## src/rtl/fsm_pattern_tx.sv

```systemverilog
// Sync-marked serial frame transmitter: 0110 sync, MSB-first payload, optional parity, stop bit.
// Optional feature: define PARITY_EN to compile in the even-parity bit after the payload.
module fsm_pattern_tx #(
    parameter int unsigned DATA_W       = 8,
    parameter int unsigned CLKS_PER_BIT = 1
) (
    input  logic              clk,
    input  logic              reset,
    input  logic [DATA_W-1:0] tx_data,
    input  logic              tx_valid,
    output logic              tx_ready,
    output logic              out,
    output logic              busy,
    output logic              done
);
    // One counter serves as the 2-bit sync index and as the payload bit counter.
    localparam int unsigned CntMax = (DATA_W > 4) ? DATA_W : 4;
    localparam int unsigned CntW   = $clog2(CntMax);
    localparam int unsigned DivW   = (CLKS_PER_BIT > 1) ? $clog2(CLKS_PER_BIT) : 1;

    localparam logic [CntW-1:0] LastData = CntW'(DATA_W - 1);
    localparam logic [CntW-1:0] LastSync = CntW'(3);
    localparam logic [DivW-1:0] LastDiv  = DivW'(CLKS_PER_BIT - 1);

    typedef enum logic [2:0] {
        StIdle   = 3'd0,
        StSync   = 3'd1,
        StData   = 3'd2,
`ifdef PARITY_EN
        StParity = 3'd3,
`endif
        StStop   = 3'd4
    } state_e;

    state_e            state_q;
    logic [DATA_W-1:0] shift_q;
    logic [CntW-1:0]   cnt_q;
    logic [DivW-1:0]   div_q;
`ifdef PARITY_EN
    logic              parity_q;
`endif

    logic              bit_end;
    logic [DATA_W-1:0] shift_nxt;
    logic [1:0]        sync_idx_nxt;
    logic              sync_bit_nxt;

    assign tx_ready     = (state_q == StIdle);
    assign bit_end      = (div_q == LastDiv);
    assign shift_nxt    = shift_q << 1;
    assign sync_idx_nxt = cnt_q[1:0] + 2'd1;
    // Pattern 0110 indexed 0..3 equals the XOR of the index bits.
    assign sync_bit_nxt = sync_idx_nxt[1] ^ sync_idx_nxt[0];

    always_ff @(posedge clk) begin
        if (!reset) begin
            state_q  <= StIdle;
            shift_q  <= '0;
            cnt_q    <= '0;
            div_q    <= '0;
            out      <= 1'b1;
            busy     <= 1'b0;
            done     <= 1'b0;
`ifdef PARITY_EN
            parity_q <= 1'b0;
`endif
        end else begin
            done <= 1'b0;
            if (state_q != StIdle) begin
                div_q <= bit_end ? '0 : div_q + 1'b1;
            end
            case (state_q)
                StIdle: begin
                    out  <= 1'b1;
                    busy <= 1'b0;
                    if (tx_valid) begin
                        shift_q  <= tx_data;
`ifdef PARITY_EN
                        parity_q <= ^tx_data;
`endif
                        cnt_q    <= '0;
                        div_q    <= '0;
                        out      <= 1'b0;
                        busy     <= 1'b1;
                        state_q  <= StSync;
                    end
                end
                StSync: begin
                    if (bit_end) begin
                        if (cnt_q == LastSync) begin
                            cnt_q   <= '0;
                            out     <= shift_q[DATA_W-1];
                            state_q <= StData;
                        end else begin
                            cnt_q <= cnt_q + 1'b1;
                            out   <= sync_bit_nxt;
                        end
                    end
                end
                StData: begin
                    if (bit_end) begin
                        if (cnt_q == LastData) begin
                            cnt_q   <= '0;
`ifdef PARITY_EN
                            out     <= parity_q;
                            state_q <= StParity;
`else
                            out     <= 1'b1;
                            state_q <= StStop;
`endif
                        end else begin
                            cnt_q   <= cnt_q + 1'b1;
                            shift_q <= shift_nxt;
                            out     <= shift_nxt[DATA_W-1];
                        end
                    end
                end
`ifdef PARITY_EN
                StParity: begin
                    if (bit_end) begin
                        out     <= 1'b1;
                        state_q <= StStop;
                    end
                end
`endif
                StStop: begin
                    if (bit_end) begin
                        out     <= 1'b1;
                        busy    <= 1'b0;
                        done    <= 1'b1;
                        state_q <= StIdle;
                    end
                end
                default: begin
                    out     <= 1'b1;
                    busy    <= 1'b0;
                    cnt_q   <= '0;
                    div_q   <= '0;
                    state_q <= StIdle;
                end
            endcase
        end
    end

endmodule

```

## config.mk

```make
export PLATFORM = asap7
export DESIGN_NAME = fsm_pattern_tx
export DESIGN_NICKNAME = d
export VERILOG_FILES = /design/src/rtl/fsm_pattern_tx.sv
export SDC_FILE = /design/constraint.sdc
export NUM_CORES = 1
export LEC_CHECK = 0
export ABC_AREA = 1
export BUFFER_PORTS_ARGS = -buffer_cell BUFx2_ASAP7_75t_R
export CAP_MARGIN = 40
export CORE_UTILIZATION = 25
export CORNER = WC
export CTS_CLUSTER_DIAMETER = 8
export CTS_CLUSTER_SIZE = 16
export DETAILED_ROUTE_END_ITERATION = 8
export PLACE_DENSITY = 0.51
export RECOVER_POWER = 25
export SYNTH_ARGS = -nofsm -noshare
export SYNTH_HDL_FRONTEND = slang
export SYNTH_SLANG_ARGS = --single-unit
export TNS_END_PERCENT = 5
```

## constraint.sdc

```tcl
# times in ps, capacitances in fF
create_clock -name clk -period 890 [get_ports clk]
set_input_delay 0 -clock clk [delete_from_list [all_inputs] [get_ports clk]]
set_output_delay 0 -clock clk [all_outputs]
set_load 0.5 [all_outputs]
```

==> results of run 1 <==
-- per-stage QoR --
stage / hold slack [ps] / cells
3_5_place_dp: 59.3 / 205
5_1_grt: 0.245 / 219
3_3_place_gp: 57.4 / 205
6_report: 1.63 / 219
4_1_cts: 2.33 / 219
2_1_floorplan: 26.9 / 137
-- cells by family (layout without fill, tap and decap cells) --
logic type      after synthesis  after routing  share of synthesized area, %
simple gates                 62             62                          39.6
flops                        18             18                          30.0
xor+xnor                      1              1                         0.917
buf+inv                      21             43                          8.25
compound gates               35             35                          21.3
-- cell usage in the layout, fill, tap and decap left out, types with 2 or more instances in the layout --
| cell | synthesis | routed |
|---|---|---|
| AND2x4 | 2 | 2 |
| BUFx2 | 3 | 27 |
| OR4x1 | 2 | 2 |
| AND2x2 | 6 | 6 |
| AO21x1 | 12 | 12 |
| AND3x1 | 2 | 2 |
| OA21x2 | 2 | 2 |
| NAND3x1 | 3 | 3 |
| NOR3x1 | 4 | 4 |
| OAI21x1 | 11 | 11 |
| NOR2x2 | 9 | 9 |
| INVx1 | 13 | 13 |
| DFFHQNx1 | 18 | 18 |
| AOI21x1 | 8 | 8 |
| NOR2x1 | 17 | 17 |
| NAND2x1 | 12 | 13 |
-- power groups by stage --
stage               sequential [mW]  clock [mW]  combinational, mW
floorplan                    0.0237           0             0.0160
global placement             0.0242           0             0.0166
detailed placement           0.0242           0             0.0168
CTS                          0.0234      0.0107             0.0175
global route                 0.0235      0.0113             0.0182
finish                       0.0233      0.0104             0.0173
-- flip-flops by register name, indices dropped and copies added, names as in the netlist --
signal	cells
done	1
cnt_q	3
shift_q	8
busy	1
state_q	3
out	1
div_q	1
-- critical path, cell delays in order, from the launching register on --
cell and delay, ps:
DFFHQNx1 134, INVx5 36, NAND3x2 79, NOR2x2 51, INVx2 22, AO21x2 75
OAI21x1 27, BUFx2 39, NOR2x2 13
-- layer usage --
layer | wire, um | vias to the layer above | track usage (%)
M4 | 11 | 10 | 0.595
M2 | 119 | 595 | 7.53
M1 | - | 483 | -
M3 | 133 | 42 | 6.82
M7 | 0 | - | 0
M6 | 0 | 0 | 0
M5 | 17 | 0 | 2.32
-- layout make-up --
cell class	count	area (um^2)	share of cell area [%]
Multi-Input combinational cell	98	10.7	52.3
Timing Repair Buffer	24	1.75	8.51
Tap cell	60	1.75	8.51
Clock buffer	4	0.335	1.63
Sequential cell	18	5.25	25.5
Inverter	15	0.729	3.55
-- worst min path at each step --
stage                       to       start  cells past startpoint
floorplan           shift_q[0]  tx_data[0]                      3
global placement    shift_q[0]  tx_data[0]                      4
detailed placement  shift_q[0]  tx_data[0]                      4
CTS                 shift_q[0]  tx_data[0]                      5
global route        shift_q[0]  tx_data[0]                      5
finish              shift_q[0]  tx_data[0]                      5
==> impl_metrics.toml, run 1 <==
[yosys]
synth_area_per_cell_um2 = 0.128
synth_area_leader_cell = "DFFHQNx1"
ys_ff_latch = 18
netlist_area_um2 = 17.5
async_flop_share_pct = 0
synth_warn = 1
post_synth_most_frequent_cells = "18 x DFFHQNx1, 17 x NOR2x1, 13 x INVx1"
mappedNetlistNets = 148
synth.lib_cells_used.distinct = 28
netlist_top_cells_area = "DFFHQNx1 30%, NOR2x1 8.5%, NOR2x2 7.5%"
syn-instance-count = 137
yosysTopAreaCellShare_pct = 30.0
yosys_most_used_dff = "DFFHQNx1"
dominant_cell_by_count_in_the_synthesized_netlist = "DFFHQNx1"
yosysSeqAreaShare_pct = 30.0

[clock_network]
clock-sinks = 18
cts_setup_buffers = 0
cts_repair_resize_count = 0
ctsHoldBuffers = 10
cts-root-to-sink-buffers = 2
insertion_delay_ps = 68
tritoncts_buffer_count = 3
htree_num_levels = 1
clkSlewWorstSetupHoldPaths_ps = 52
cts.root.buffer_cell = "BUFx2"
cts_tree = "done"

[sta]
rsz0062_at_grt = "false"
finalClockSkew_ps = 5.92
final-hold-violation-count = 0
finalCritPeriodShare_pct = 55.4
tightest_slew_ps = 153
worst_slew_margin_rel_pct = 52.1
finalCriticalPeriod_ps = 493
number_of_pins_with_negative_max_slew_slack_in_the_final_report = 0
max_freq_mhz = 2030
timing.final.ws_setup_ps = 397
setup_viol_count_final = 0
setup-tns-final_ps = 0

[place]
worst_setup_timing_slack_at_the_placement_stage_ps = 417
hpwlAfterDp_um = 228
finalWeightedCongestion = 0.497
placed_instance_area_um2 = 19.6
portBuffers = 14

[global_routing]
grt_start_max_net_pins = 19
wire_length_of_the_first_global_routing_pass_um = 491
first_global_vias = 1138
track_usage_pct = 3.53
gr-total-overflow = 0

[power_and_ir_drop]
max-vdd-ir-drop_mv = 0.531
share_clk_of_total_power_pct = 20.4
p_int_uw = 33.4
combPwrFrac_pct = 33.9
leakage_dissipation_nw = 213
total_switching_power_uw = 17.3
power_uw = 51.0
power_switching_share_pct = 34.0
share_seq_of_total_power_pct = 45.7
pwr_dens_nw_per_um2 = 2480

[finish]
finalCoreUtilization_pct = 30.5
final_net_count = 171
fill_cells = 324
drive_above_1_share_pct = 34.0
layout-area-overhead-vs-synth_pct = 17.5
final_area_um2 = 20.6
antenna_cells_inserted = 0

[job]
number_of_violations_of_the_max_capacitance_limit = 0

[floorplanning]
floorplan.die.width_um = 10.4
dieArea_um2 = 107
ios = 15
fp-row-count = 30
fp.coreArea_um2 = 67.4
fp.dieH_um = 10.4
start_util_pct = 26.0

[route]
initialDrtViolationCount = 28
detail_route.wirelength_um = 281
dr_total_vias = 1130
drc = 0
first_pass_iters = 4
antenna_left = 0
drt-vias-per-instance = 5.16
wl_per_cell_um = 1.28

[setup_path]
critical_path.reg2reg.startpoint = "state_q[1]"
startpoint = "state_q[1]"
timing.critical_path.from_type = "flop"
r2r_cells = 8
cp_data_required_time_ps = 944
biggest_fanout_along_the_worst_timing_path = 18
r2r-end = "shift_q[7]"
worst_setup_path_end = "shift_q[7]"
worst_setup_end_kind = "flop"
critical_path_arrival_ps = 546
reg2reg_slack_ps = 397
crit_type = "flop to flop"

[run_status]
outcome = "complete, no violations"

[worst_hold_path]
hold_path.class = "primary input to flop"
Power figures use the tool's default switching activity.
==> run 2, diff against run 1 <==
- clock period: 890 -> 510 ps (I/O delays scaled with it)
==> impl_metrics.toml, run 2 (synthesized netlist as in run 1, its figures left out) <==
[run_status]
outcome = "complete, no violations"

[setup_path]
crit_type = "flop to flop"
worst_setup_end_kind = "flop"
critical_path_arrival_ps = 509
cp_data_required_time_ps = 559
reg2reg_slack_ps = 51
biggest_fanout_along_the_worst_timing_path = 15
timing.critical_path.from_type = "flop"

[route]
first_pass_iters = 3
drc = 0
dr_total_vias = 1097
wl_per_cell_um = 1.30
initialDrtViolationCount = 27
drt-vias-per-instance = 4.99
antenna_left = 0
detail_route.wirelength_um = 285

[worst_hold_path]
hold_path.class = "primary input to flop"

[finish]
largest_register_ffs = 8
antenna_cells_inserted = 0
finish.cell_count_without_fillers = 220
layout-area-overhead-vs-synth_pct = 18.2
finalCoreUtilization_pct = 30.7
largestRegisters = "shift_q x8, cnt_q x3, state_q x3"
area_used_by_multi_input_combinational_logic_um2 = 10.8
final_net_count = 172
final-seq-area_um2 = 5.25
mostFrequentLayoutCells = "28 x BUFx2, 18 x DFFHQNx1, 17 x NOR2x1"
fill_cells = 322
final_area_um2 = 20.7
registers.top_by_ff_count = "shift_q"
final_common_cell = "BUFx2"
drive_above_1_share_pct = 35.0

[global_routing]
grt_start_max_net_pins = 16
gr-total-overflow = 0
wire_length_of_the_first_global_routing_pass_um = 493
first_global_vias = 1132
track_usage_pct = 3.56

[place]
placed_instance_area_um2 = 19.6
post-place-cells = 206
worst_setup_timing_slack_at_the_placement_stage_ps = 79.6
finalWeightedCongestion = 0.518
hpwlAfterDp_um = 224
portBuffers = 14

[sta]
finalClockSkew_ps = 5.60
timing.final.ws_setup_ps = 50.9
hold_worst_slack_ps = 3.42
number_of_pins_with_negative_max_slew_slack_in_the_final_report = 0
tightest_slew_ps = 160
worst_slew_margin_rel_pct = 49.9
rsz0062_at_grt = "false"
setup-tns-final_ps = 0
finalCriticalPeriod_ps = 459
final-hold-violation-count = 0
max_freq_mhz = 2180
finalCritPeriodShare_pct = 90.0
setup_viol_count_final = 0

[floorplanning]
floorplan.die.width_um = 10.4
dieArea_um2 = 107
ios = 15
start_util_pct = 26.0
fp.dieH_um = 10.4
fp-row-count = 30
fp.coreArea_um2 = 67.4

[clock_network]
clock-sinks = 18
cts-root-to-sink-buffers = 2
clkSlewWorstSetupHoldPaths_ps = 52
cts_setup_buffers = 0
cts.root.buffer_cell = "BUFx2"
htree_num_levels = 1
cts_tree = "done"
tritoncts_buffer_count = 3
insertion_delay_ps = 67

[power_and_ir_drop]
power_uw = 89.2
pwr_dens_nw_per_um2 = 4310
max-vdd-ir-drop_mv = 0.769
leakage_dissipation_nw = 216

[job]
number_of_violations_of_the_max_capacitance_limit = 0
[run 2: cell count changes in the layout (fill, tap and decap cells not counted), sizes merged]
cell and delta:
BUF +1
[run 2: area by class of cell]
| cell class | instances | area share, % |
|---|---|---|
| flip-flops and latches | 18 | 25.4 |
| repair buffers | 25 | 8.81 |
| clock buffers | 4 | 1.62 |
| inverters | 15 | 3.52 |
| well taps | 60 | 8.46 |
| multi-input cells | 98 | 52.2 |
[run 2: critical path, stage by stage (launching register included)]
cell,delay (ps)
DFFHQNx1,137
NAND2x2,57
NOR2x2,27
NAND2x1,44
AO21x2,92
OAI21x1,27
BUFx2,39
NOR2x2,13
[run 2: power breakdown]
group | internal [mW] | total (mW) | switching (mW)
registers | 0.0374 | 0.0408 | 0.00328
logic | 0.0136 | 0.0303 | 0.0166
clock network | 0.00751 | 0.0181 | 0.0106
total | 0.0585 | 0.0892 | 0.0304
[run 2: path summary, 6_finish.rpt]
path | end | start | cells after the start
worst max-delay path | shift_q[2] | state_q[2] | 7
worst min-delay path | shift_q[0] | tx_data[0] | 5
worst max register to register | shift_q[2] | state_q[2] | 7
worst min register to register | done | div_q | 1
[run 2: what timing repair did]
item / CTS / global route
endpoints found under the hold margin: 12 / 0
gates resized for setup: 0 / 0
hold buffers: 10 / 0
[run 2: metal layers]
| metal | share of wire [%] | GRT usage, % | vias up | wire length (um) |
|---|---|---|---|---|
| M4 | 2.5 | 0.781 | 10 | 7 |
| M1 | - | - | 486 | - |
| M7 | 0 | 0 | - | 0 |
| M6 | 0 | 0 | 0 | 0 |
| M2 | 46 | 7.96 | 574 | 130 |
| M3 | 45 | 6.45 | 27 | 128 |
| M5 | 6.3 | 2.32 | 0 | 18 |
